--- src/rtl/fetch_stage.sv ---
// Instruction-fetch stage with the IF/ID pipeline register of the 5-stage MIPS pipeline.
// Stalls freeze the front end; a taken branch or jump redirects the PC and flushes IF/ID.
module fetch_stage #(
  parameter logic [31:0] RESET_PC  = 32'h0000_0000,
  parameter logic [31:0] NOP_INSTR = 32'h0000_0000,
  parameter int          CNT_W     = 16
) (
  input  logic             CLK,
  input  logic             RST,
  input  logic             LWStall,
  input  logic             BRStall,
  input  logic             PCSrcD,
  input  logic [31:0]      PCBranchD,
  input  logic             JumpD,
  input  logic [31:0]      PCJumpD,
  input  logic [31:0]      InstrF,
  output logic [31:0]      PCF,
  output logic [31:0]      InstrD,
  output logic [31:0]      PCPlus4D,
  output logic             ValidD,
  output logic [CNT_W-1:0] StallCnt,
  output logic [CNT_W-1:0] FlushCnt
);

  localparam logic [CNT_W-1:0] CNT_MAX = {CNT_W{1'b1}};

  logic [31:0]      pc_r;
  logic [31:0]      instr_r;
  logic [31:0]      pcplus4_r;
  logic             valid_r;
  logic [CNT_W-1:0] stall_cnt_r;
  logic [CNT_W-1:0] flush_cnt_r;

  logic [31:0]      pcplus4_s;
  logic             stall_s;
  logic             flush_s;
  logic [31:0]      pc_next_s;
  logic [31:0]      instr_next_s;
  logic [31:0]      pcplus4_next_s;
  logic             valid_next_s;
  logic [CNT_W-1:0] stall_cnt_next_s;
  logic [CNT_W-1:0] flush_cnt_next_s;

  // Next-state selection; a stall masks any redirect, and branch beats jump.
  always_comb begin
    pcplus4_s      = pc_r + 32'd4;
    stall_s        = LWStall | BRStall;
    flush_s        = 1'b0;
    pc_next_s      = pc_r;
    instr_next_s   = instr_r;
    pcplus4_next_s = pcplus4_r;
    valid_next_s   = valid_r;
    if (stall_s) begin
      pc_next_s = pc_r;
    end else if (PCSrcD) begin
      pc_next_s = PCBranchD;
      flush_s   = 1'b1;
    end else if (JumpD) begin
      pc_next_s = PCJumpD;
      flush_s   = 1'b1;
    end else begin
      pc_next_s      = pcplus4_s;
      instr_next_s   = InstrF;
      pcplus4_next_s = pcplus4_s;
      valid_next_s   = 1'b1;
    end
    if (flush_s) begin
      instr_next_s   = NOP_INSTR;
      pcplus4_next_s = 32'h0000_0000;
      valid_next_s   = 1'b0;
    end else begin
      instr_next_s   = instr_next_s;
    end
  end

  // Saturating performance counters: they stick at all-ones instead of wrapping.
  always_comb begin
    stall_cnt_next_s = stall_cnt_r;
    flush_cnt_next_s = flush_cnt_r;
    if (stall_s && (stall_cnt_r != CNT_MAX)) begin
      stall_cnt_next_s = stall_cnt_r + {{(CNT_W-1){1'b0}}, 1'b1};
    end else begin
      stall_cnt_next_s = stall_cnt_r;
    end
    if (flush_s && (flush_cnt_r != CNT_MAX)) begin
      flush_cnt_next_s = flush_cnt_r + {{(CNT_W-1){1'b0}}, 1'b1};
    end else begin
      flush_cnt_next_s = flush_cnt_r;
    end
  end

  // PC, IF/ID register and counters; reset discards any in-flight stall or redirect.
  always_ff @(posedge CLK) begin
    if (RST) begin
      pc_r        <= RESET_PC;
      instr_r     <= NOP_INSTR;
      pcplus4_r   <= 32'h0000_0000;
      valid_r     <= 1'b0;
      stall_cnt_r <= {CNT_W{1'b0}};
      flush_cnt_r <= {CNT_W{1'b0}};
    end else begin
      pc_r        <= pc_next_s;
      instr_r     <= instr_next_s;
      pcplus4_r   <= pcplus4_next_s;
      valid_r     <= valid_next_s;
      stall_cnt_r <= stall_cnt_next_s;
      flush_cnt_r <= flush_cnt_next_s;
    end
  end

  assign PCF      = pc_r;
  assign InstrD   = instr_r;
  assign PCPlus4D = pcplus4_r;
  assign ValidD   = valid_r;
  assign StallCnt = stall_cnt_r;
  assign FlushCnt = flush_cnt_r;

endmodule

--- config.mk ---
export PLATFORM = asap7
export DESIGN_NAME = fetch_stage
export DESIGN_NICKNAME = d
export VERILOG_FILES = /design/src/rtl/fetch_stage.sv
export SDC_FILE = /design/constraint.sdc
export NUM_CORES = 1
export LEC_CHECK = 0
export BUFFER_PORTS_ARGS = -buffer_cell BUFx2_ASAP7_75t_R
export CAP_MARGIN = 20
export CORE_MARGIN = 0.5
export CORE_UTILIZATION = 30
export CORNER = TC
export CTS_CLUSTER_SIZE = 20
export DETAILED_ROUTE_END_ITERATION = 16
export SLEW_MARGIN = 0
export SYNTH_ARGS = -nofsm -noshare
export SYNTH_HDL_FRONTEND = slang
export SYNTH_SLANG_ARGS = --single-unit
--- constraint.sdc ---
# times in ps, capacitances in fF
create_clock -name CLK -period 290 [get_ports CLK]
set_input_delay 0 -clock CLK [delete_from_list [all_inputs] [get_ports CLK]]
set_output_delay 0 -clock CLK [all_outputs]
set_load 0.5 [all_outputs]
==> run metrics, run 1 <==
combinational fraction of design power 16.3%; classification of the worst setup path reg2reg; residual overflow from global routing 0; DRC Markers 0; Slew @ Worst Pin 98.27 ps; M4 usage 3.630%; outcome complete, but fails checks; violated checks hold timing, setup timing; vias post-DR 9452; DRT iter0 DRCs 183; Crit path max-delay family simple AND/OR/NAND/NOR gates; hold crit path type in2reg; CTS Buffer Depth 2; via/cell ratio 6.591; WL per Instance 1.985 µm; GP Congestion 0.5515; die height 18.92 µm; Final Hold Fails 1; Power Density 9707 mW/mm²; register area 37.62 µm²; async set-reset flop share out of synthesis 0%; Hold Crit Start RST; Synth Instances 757; Critical Path AT 366 ps; CP peak stage delay 58 ps; Placed Area 119.5 µm²; vias in the first global route 9013; Clock Sinks 129; GR Layer Usage M3 19.44%; Mapped Area 96.37 µm²; dpl hpwl 1913 µm; top_reg_cell synth DFFHQNx1; peak supply drop 3.936 mV; Initial Util 30.26%; most used routing layer M2; R2R Path Start StallCnt[3]; hold slack -0.2357 ps; H-tree levels 4; count of cell types in the netlist 37; period utilization 101.8%; Post-Route WL 2847 µm; Post-Syn Nets 859; Worst Path Max Fanout 5; design area 145.4 µm²; max-cap violation count 0; M2 Resource Use GR 21.45%; die area 358.1 µm²; NumNets Final 1392; Detail Route Antenna Nets 0; Fillers 1571; drt first pass iters 4; Finish-stage setup viols 6; largest net degree at the start of global routing 48; clk root buf BUFx4; leakage 147.5 nW; Slew headroom 69.29%; fraction of layout cells with a size suffix above 1 59.06%; RSZ-0062 raised after global routing true; GRT Resource Usage Total 9.594%; setup ws final -5.231 ps; WP data required 361 ps; Switch Pwr 333.1 µW; antenna cells 0; Num CTS Buffers 17; Final min period 295.2 ps; synthesized area per cell 0.1273 µm²; Ys Warns 1; area occupied by multi-input gates 48.43 µm²; FP Rows 66; switching part of the total 23.61%; CP Launch Point StallCnt[3]; worst-path cell chain OR5x1 > OR5x1 > BUFx3 > OR4x1 > OR2x2 > AOI21x1; Clock Latency Late Sink 86 ps; #FFs+latches synth 129; Area Overhead vs Synth 50.83%; CP endpoint kind flop; Seq/Total Area, Yosys 39.03%; Clock power frac 44.0%; number of buffers and inverters on the critical path 1; CORE AREA 318.5 µm²; Worst path slowest cell DFFHQNx1; part of the power in registers 39.7%; most frequent CP cell OR5x1; Pint 1.078 mW; f_max 3387 MHz; # IOs 231; Startpoint Class flop; die width 18.92 µm; PortBufs 230; Layout Skew 6.465 ps; TritonCTS clock tree done; first-pass GRT wire length 4426 µm; Slew Viols, Final 0; CTS clk-pin slew, worst paths 17 ps
-- state kept, by name, summed over array words and instances, names as in the netlist --
name	count
InstrD	32
FlushCnt	16
StallCnt	16
PCPlus4D	32
PCF	32
ValidD	1
-- cells in the mapped netlist (7+ instances only) --
cell / count / area (µm²)
AO32x1: 12 / 1.400
OR4x1: 20 / 2.041
OR5x1: 11 / 1.283
AND2x2: 32 / 2.799
INVx1: 143 / 6.255
AO22x1: 9 / 1.181
XNOR2x2: 22 / 3.528
AO21x1: 17 / 1.487
OA21x2: 36 / 3.674
BUFx2: 50 / 3.645
AOI221x1: 7 / 1.429
OR3x1: 58 / 5.074
OA211x2: 49 / 5.715
NAND2x1: 20 / 1.750
AOI21x1: 7 / 0.8165
OR2x2: 12 / 1.050
AND3x1: 24 / 2.100
AO221x1: 27 / 3.937
OAI21x1: 13 / 1.516
NOR2x1: 17 / 1.487
DFFHQNx1: 129 / 37.62
-- stage by stage --
step	setup TNS [ps]	power [mW]	util [%]	std cells	setup WS, ps
floorplan	-272.1	0.6808	-	757	-22.39
global placement	-14.61	0.7519	37.52	1138	-7.618
detailed placement	-37.60	0.7521	37.52	1138	-9.642
CTS	-9.654	1.414	44.83	1405	-4.771
global route	-98.87	1.446	45.64	1434	-12.38
finish	-13.73	1.411	45.64	1434	-5.231
-- path summary, 6_finish.rpt --
path / endpoint / slack (ps) / depth (start not counted)
hold / removal: PCPlus4D[19] / -0.2 / 4
hold reg to reg: StallCnt[15] / 63 / 1
setup reg to reg: StallCnt[12] / -5 / 6
setup / recovery: StallCnt[12] / -5 / 6
-- power by group through the flow --
stage | clock (mW) | combinational, mW | sequential, mW
floorplan | 0 | 0.0995 | 0.581
global placement | 0 | 0.176 | 0.576
detailed placement | 0 | 0.176 | 0.576
CTS | 0.629 | 0.225 | 0.560
global route | 0.645 | 0.242 | 0.560
finish | 0.621 | 0.231 | 0.560
-- placed cells by master (no fill, tap or decap), types with 7 or more instances in the layout --
cell / count
BUFx6f: 10
OAI21x1: 13
XNOR2x2: 22
INVx1: 142
BUFx3: 72
OR3x1: 55
NAND2x1: 20
NOR2x1: 15
OR5x1: 11
OA21x2: 36
OA211x2: 49
AND3x1: 24
OR4x1: 20
AO22x1: 9
AOI221x1: 7
BUFx10: 21
AOI21x1: 7
AND2x2: 32
BUFx2: 487
AO221x1: 27
OR2x2: 12
DFFHQNx1: 129
AO21x1: 17
AO32x1: 12
-- what timing repair did --
item,CTS,global route
resized for setup,3,7
endpoints found under the setup margin,11,26
hold buffers,235,21
setup buffers,1,8
pin swaps,3,19
hold endpoints to repair,85,16
gates cloned,0,0
-- worst reg2reg max path: stages, from the launching register on --
cell and delay, ps:
DFFHQNx1 58, OR5x1 52, OR5x1 55, BUFx3 28, OR4x1 46, OR2x2 30, AOI21x1 12
-- area by class of cell --
class / count / area share (%)
clock buffer: 27 / 3.771
clock inverter: 4 / 0.2207
inverter: 143 / 4.313
multi-input combinational: 430 / 33.32
sequential: 129 / 25.88
tap: 132 / 2.648
timing repair buffer: 569 / 29.85
-- cell families (layout without fill, tap and decap cells) --
family / after synthesis / after routing / synth area share [%]
AO/OA/AOI/OAI: 196 / 196 / 25.14
XOR/XNOR: 28 / 28 / 4.735
buffers and inverters: 198 / 743 / 11.15
flip-flops: 129 / 129 / 39.03
AND/OR/NAND/NOR: 206 / 206 / 19.94
-- metal layers --
layer  up-vias  wire [µm]
M1        3691          -
M2        5028       1116
M3         611       1366
M4         122        284
M5           0         79
M6           0          0
M7           -          0
Power figures use the tool's default switching activity.
==> run 2, diff against run 1 <==
--- a/config.mk
+++ b/config.mk
@@ -8,10 +8,11 @@
 export BUFFER_PORTS_ARGS = -buffer_cell BUFx2_ASAP7_75t_R
 export CAP_MARGIN = 20
 export CORE_MARGIN = 0.5
-export CORE_UTILIZATION = 30
+export CORE_UTILIZATION = 45
 export CORNER = TC
 export CTS_CLUSTER_SIZE = 20
 export DETAILED_ROUTE_END_ITERATION = 16
+export PLACE_DENSITY = 0.75
 export SLEW_MARGIN = 0
 export SYNTH_ARGS = -nofsm -noshare
 export SYNTH_HDL_FRONTEND = slang
==> run 2 against run 1 <==
Net effect:
- the flow finishes with violations (setup timing)
- sequential share of layout area increased by 0.28 points
- clock skew decreased by 0.86 ps
- die area is 32% lower
- critical endpoint is now StallCnt[14]
- register-to-register slack hardly changed
- power up 0.69%
- count of clock-buffer cells in the layout is 3 lower
- global-route usage grew 3.8 points
==> run metrics, run 2 (synthesis gave the netlist of run 1 again) <==
vias in the first global route 8943 (was 9013); fraction of layout cells with a size suffix above 1 58.42% (was 59.06%); most frequent CP cell OR5x1 (unchanged); Finish-stage setup viols 4 (was 6); die height 15.63 µm (was 18.92 µm); NumNets Final 1383 (was 1392); Final Hold Fails 0 (was 1); GP Congestion 0.5456 (was 0.5515); design area 143.8 µm² (was 145.4 µm²); leakage 146.7 nW (was 147.5 nW); CP peak stage delay 55 ps (was 58 ps); Clock Latency Late Sink 84 ps (was 86 ps); register area 37.62 µm² (unchanged); Final min period 295.6 ps (was 295.2 ps); max-cap violation count 0 (unchanged); H-tree levels 4 (unchanged); CTS clk-pin slew, worst paths 15 ps (was 17 ps); most common cell after layout, fill and taps aside BUFx2 (unchanged); number of buffers and inverters on the critical path 1 (unchanged); via/cell ratio 6.806 (was 6.591); Area Overhead vs Synth 49.23% (was 50.83%); GRT Resource Usage Total 13.36% (was 9.594%); Slew Viols, Final 0 (unchanged); PortBufs 230 (unchanged); Post-Route WL 2792 µm (was 2847 µm); commonest non-fill, non-tap cells in the layout BUFx2 (483), INVx1 (142), DFFHQNx1 (129) (was BUFx2 (487), INVx1 (142), DFFHQNx1 (129)); Slew headroom 67.35% (was 69.29%); area occupied by multi-input gates 48.08 µm² (was 48.43 µm²); Fillers 973 (was 1571); f_max 3383 MHz (was 3387 MHz); die width 15.63 µm (was 18.92 µm); TritonCTS clock tree done (unchanged); # IOs 231 (unchanged); Crit path max-delay family simple AND/OR/NAND/NOR gates (unchanged); setup ws final -5.615 ps (was -5.231 ps); RSZ-0062 raised after global routing true (unchanged); Clock Sinks 129 (unchanged); hold slack 3.869 ps (was -0.2357 ps); largest net degree at the start of global routing 59 (was 48); Critical Path AT 365 ps (was 366 ps); dpl hpwl 1702 µm (was 1913 µm); CORE AREA 212.6 µm² (was 318.5 µm²); violated checks setup timing (was hold timing, setup timing); DRT iter0 DRCs 261 (was 183); vias post-DR 9542 (was 9452); die area 244.4 µm² (was 358.1 µm²); worst-path cell chain OR5x1 > OR5x1 > BUFx6f > OR5x1 > XNOR2x2 > AND2x2 (was OR5x1 > OR5x1 > BUFx3 > OR4x1 > OR2x2 > AOI21x1); FP Rows 54 (was 66); clk root buf BUFx4 (unchanged); residual overflow from global routing 0 (unchanged); classification of the worst setup path reg2reg (unchanged); period utilization 101.9% (was 101.8%); placed insts 1109 (was 1138); WP data required 360 ps (was 361 ps); DRC Markers 0 (unchanged); Initial Util 45.34% (was 30.26%); hold crit path type in2reg (unchanged); WL per Instance 1.991 µm (was 1.985 µm); CTS Buffer Depth 2 (unchanged); Placed Area 118.6 µm² (was 119.5 µm²); Layout Skew 5.606 ps (was 6.465 ps); antenna cells 0 (unchanged); first-pass GRT wire length 4248 µm (was 4426 µm); drt first pass iters 5 (was 4); Detail Route Antenna Nets 0 (unchanged); outcome complete, but fails checks (unchanged); Worst Path Max Fanout 5 (unchanged); peak supply drop 3.672 mV (was 3.936 mV); Slew @ Worst Pin 104.5 ps (was 98.27 ps); Num CTS Buffers 17 (unchanged); CP endpoint kind flop (unchanged); Post-Layout Cell Count 1402 (was 1434); Startpoint Class flop (unchanged); Power Density 9879 mW/mm² (was 9707 mW/mm²); Worst path slowest cell OR5x1 (was DFFHQNx1)
## run 2: cell types whose count changed in the layout (fill, tap and decap cells not counted), sizes merged
cell  before  now
BUF      596  584
INV      147  151
## run 2: final timing paths
path | from | to | slack, ps | cells after the start
setup / recovery | StallCnt[4] | StallCnt[14] | -6 | 6
hold / removal | PCBranchD[5] | PCF[5] | 4 | 5
setup reg to reg | StallCnt[4] | StallCnt[14] | -6 | 6
hold reg to reg | PCPlus4D[11] | PCPlus4D[11] | 62 | 1
## run 2: final cells by class
type                            instances  area share [%]
Clock inverter                          8          0.4663
Tap cell                              108           2.190
Inverter                              143           4.359
Clock buffer                           24           3.700
Sequential cell                       129           26.16
Multi-Input combinational cell        430           33.43
Timing Repair Buffer                  560           29.69
## run 2: stage by stage
step / power (mW) / util, % / TNS [ps] / setup slack, ps
floorplan: 0.6808 / - / -272.1 / -22.39
global placement: 0.7474 / 55.77 / -1.482 / -1.482
detailed placement: 0.7478 / 55.77 / -6.537 / -6.537
CTS: 1.414 / 66.76 / -5.087 / -3.149
global route: 1.454 / 67.65 / -48.47 / -11.52
finish: 1.421 / 67.65 / -12.65 / -5.615
## run 2: per-layer routing
| layer | part of all wire, % | wire [µm] | GRT usage [%] |
|---|---|---|---|
| M2 | 35 | 968 | 29.49 |
| M3 | 49 | 1380 | 27.74 |
| M4 | 13 | 353 | 4.382 |
| M5 | 3.2 | 90 | 3.275 |
| M6 | 0 | 0 | 0 |
| M7 | 0 | 0 | 0 |
## run 2: worst register-to-register path, delay by kind of cell, from the launching register on
| family | cells | stage delay, ps |
|---|---|---|
| XOR/XNOR | 1 | 32 |
| buffers and inverters | 1 | 24 |
| flip-flops | 1 | 54 |
| AND/OR/NAND/NOR | 4 | 172 |
## run 2: report_power, final
part / internal, mW / switching (mW)
clock: 0.397 / 0.232
combinational: 0.131 / 0.0996
sequential: 0.552 / 0.00870
total: 1.08 / 0.341
## run 2: what timing repair did
item	CTS	global route
setup endpoints to repair	3	19
gates cloned	1	1
pin swaps	6	6
setup buffers	5	3
gates resized for setup	1	3
hold buffers	231	20
hold endpoints to repair	83	17
==> run 3, diff against run 2 <==
--- a/config.mk
+++ b/config.mk
@@ -7,7 +7,7 @@
 export LEC_CHECK = 0
 export BUFFER_PORTS_ARGS = -buffer_cell BUFx2_ASAP7_75t_R
 export CAP_MARGIN = 20
-export CORE_MARGIN = 0.5
+export CORE_MARGIN = 1.2
 export CORE_UTILIZATION = 45
 export CORNER = TC
 export CTS_CLUSTER_SIZE = 20
==> run 3 against run 2 <==
Net effect:
- the flow still finishes with violations (setup timing)
- sequential power barely moved
- clock power grew 8.4%
- largest power group unchanged
- flip-flop and latch count unchanged
- critical path type unchanged
- critical endpoint is now PCF[26]
- sequential share of layout area shrank 0.25 points
- first-iteration DRC count shrank 17%
- fmax rose by 1.4%
- combinational power about the same
- setup slack better by 4.2 ps
- register-to-register slack improved by 4 ps
==> run metrics, run 3 (synthesis gave the netlist of run 1 again) <==
violated checks setup timing (unchanged); R2R Path End PCF[26] (was StallCnt[14]); max-cap violation count 0 (unchanged); Tot Pwr 1.476 mW (was 1.421 mW); vias post-DR 9652 (was 9542); WP data required 367 ps (was 360 ps); Crit path max-delay family simple AND/OR/NAND/NOR gates (unchanged); Finish-stage setup viols 1 (was 4); period utilization 100.5% (was 101.9%); Slew headroom 59.65% (was 67.35%); antenna cells 0 (unchanged); CTS clk-pin slew, worst paths 15 ps (about the same); Clock Sinks 129 (unchanged); M3 wire length 1480 µm (was 1380 µm); Area Overhead vs Synth 50.65% (was 49.23%); number of buffers and inverters on the critical path 1 (unchanged); Critical Path AT 368 ps (was 365 ps); outcome complete, but fails checks (unchanged); dpl hpwl 1872 µm (was 1702 µm); FP Rows 53 (was 54); Num CTS Buffers 17 (unchanged); Slew Viols, Final 0 (unchanged); RSZ-0062 raised after global routing true (unchanged); first-pass GRT wire length 4444 µm (was 4248 µm); f_max 3432 MHz (was 3383 MHz); DRC Markers 0 (unchanged); die height 17.03 µm (was 15.63 µm); PortBufs 230 (unchanged); Worst path slowest cell OR5x1 (unchanged); NumNets Final 1393 (was 1383); vias in the first global route 8954 (was 8943); worst-path cell chain OR5x1 > OR3x1 > BUFx6f > OR3x1 > AO221x1 > OA211x2 (was OR5x1 > OR5x1 > BUFx6f > OR5x1 > XNOR2x2 > AND2x2); # IOs 231 (unchanged); Startpoint Class flop (unchanged); M4 wire len 399 µm (was 353 µm); residual overflow from global routing 0 (unchanged); r2r setup slk -1 ps (was -6 ps); largest net degree at the start of global routing 100 (was 59); Slew @ Worst Pin 129.1 ps (was 104.5 ps); CP endpoint kind flop (unchanged); R2R Path Start PCF[5] (was StallCnt[4]); die area 290.2 µm² (was 244.4 µm²); fraction of layout cells with a size suffix above 1 58.90% (was 58.42%); die width 17.03 µm (was 15.63 µm); hold path endpoint PCF[11] (was PCF[5]); clk root buf BUFx4 (unchanged); peak supply drop 4.194 mV (was 3.672 mV); CP peak stage delay 57 ps (was 55 ps); top layer in use M5 (unchanged); Layout Skew 5.732 ps (was 5.606 ps); via/cell ratio 6.845 (was 6.806); hold crit path type in2reg (unchanged); Detail Route Antenna Nets 0 (unchanged); TritonCTS clock tree done (unchanged); Final Hold Fails 0 (unchanged); GP Congestion 0.5509 (was 0.5456); most common cell after layout, fill and taps aside BUFx2 (unchanged); H-tree levels 4 (unchanged); FF-to-FF path depth 6 (unchanged); Initial Util 46.19% (was 45.34%); Hold Crit Start PCJumpD[11] (was PCBranchD[5]); Post-Route WL 2997 µm (was 2792 µm); WL per Instance 2.126 µm (was 1.991 µm); most frequent CP cell OR3x1 (was OR5x1); leakage 148.7 nW (was 146.7 nW); count of cells along the worst hold path 6 (was 5); Clock Latency Late Sink 84 ps (about the same); Worst Path Max Fanout 7 (was 5); GRT Resource Usage Total 12.02% (was 13.36%); wl on M2 994 µm (was 968 µm); Final min period 291.4 ps (was 295.6 ps); CTS Buffer Depth 2 (unchanged); drt first pass iters 4 (was 5); worst slack, placed -4.337 ps (was -6.537 ps); commonest non-fill, non-tap cells in the layout BUFx2 (484), INVx1 (142), DFFHQNx1 (129) (was BUFx2 (483), INVx1 (142), DFFHQNx1 (129)); classification of the worst setup path reg2reg (unchanged); DRT iter0 DRCs 217 (was 261); setup ws final -1.401 ps (was -5.615 ps); CORE AREA 208.6 µm² (was 212.6 µm²); Power Density 10170 mW/mm² (was 9879 mW/mm²)
-- run 3: what timing repair did --
action                                  CTS  global route
setup buffers                             5            10
endpoints found under the setup margin    6            24
hold buffers                            231            24
endpoints found under the hold margin    86            16
pin swaps                                 6             9
resized for setup                         2             7
-- run 3: layout make-up --
| type | instances | area, µm² |
|---|---|---|
| clock buffers | 23 | 5.672 |
| clock inverters | 9 | 1.079 |
| flip-flops and latches | 129 | 37.62 |
| inverters | 143 | 6.269 |
| repair buffers | 570 | 43.27 |
| multi-input cells | 430 | 48.19 |
| well taps | 106 | 3.091 |
| fillers | 925 | 63.45 |
-- run 3: per-stage QoR --
stage | setup TNS, ps | cells | hold WS, ps | cell area, µm² | utilization, %
floorplan | -272.1 | 757 | 16.16 | 96.39 | -
global placement | -1.910 | 1109 | 41.57 | 118.2 | 56.65
detailed placement | -7.792 | 1109 | 42.60 | 118.2 | 56.65
CTS | -1.222 | 1377 | -22.01 | 142.3 | 68.23
global route | -39.71 | 1410 | 0.08814 | 145.2 | 69.59
finish | -1.401 | 1410 | 1.176 | 145.2 | 69.59
-- run 3: worst min-delay path, cell delays in order --
cell and delay, ps:
BUFx2 16, AOI22x1 10, BUFx2 18, AND3x1 25, AOI211x1 10, BUFx2 18
-- run 3: metal layers --
layer	vias up	GRT usage, %
M1	3696	-
M2	5053	24.68
M3	766	24.97
M4	137	5.063
M5	0	3.824
M6	0	0
M7	-	0
-- run 3: worst max path at each step --
stage	startpoint	to	slack, ps	cells past startpoint
global route	PCF[2]	PCF[26]	-6	6
finish	PCF[5]	PCF[26]	-1	6
CTS	PCF[3]	PCF[26]	-1	6
floorplan	PCF[2]	PCPlus4D[27]	-22	8
detailed placement	StallCnt[4]	StallCnt[14]	-4	6
global placement	StallCnt[4]	StallCnt[14]	-2	6
-- run 3: where the power goes --
part | leakage, nW | total (mW) | internal (mW) | switching [mW]
Sequential | 28.5 | 0.560 | 0.551 | 0.00883
Clock | 9.81 | 0.683 | 0.436 | 0.247
Combinational | 110 | 0.234 | 0.132 | 0.101
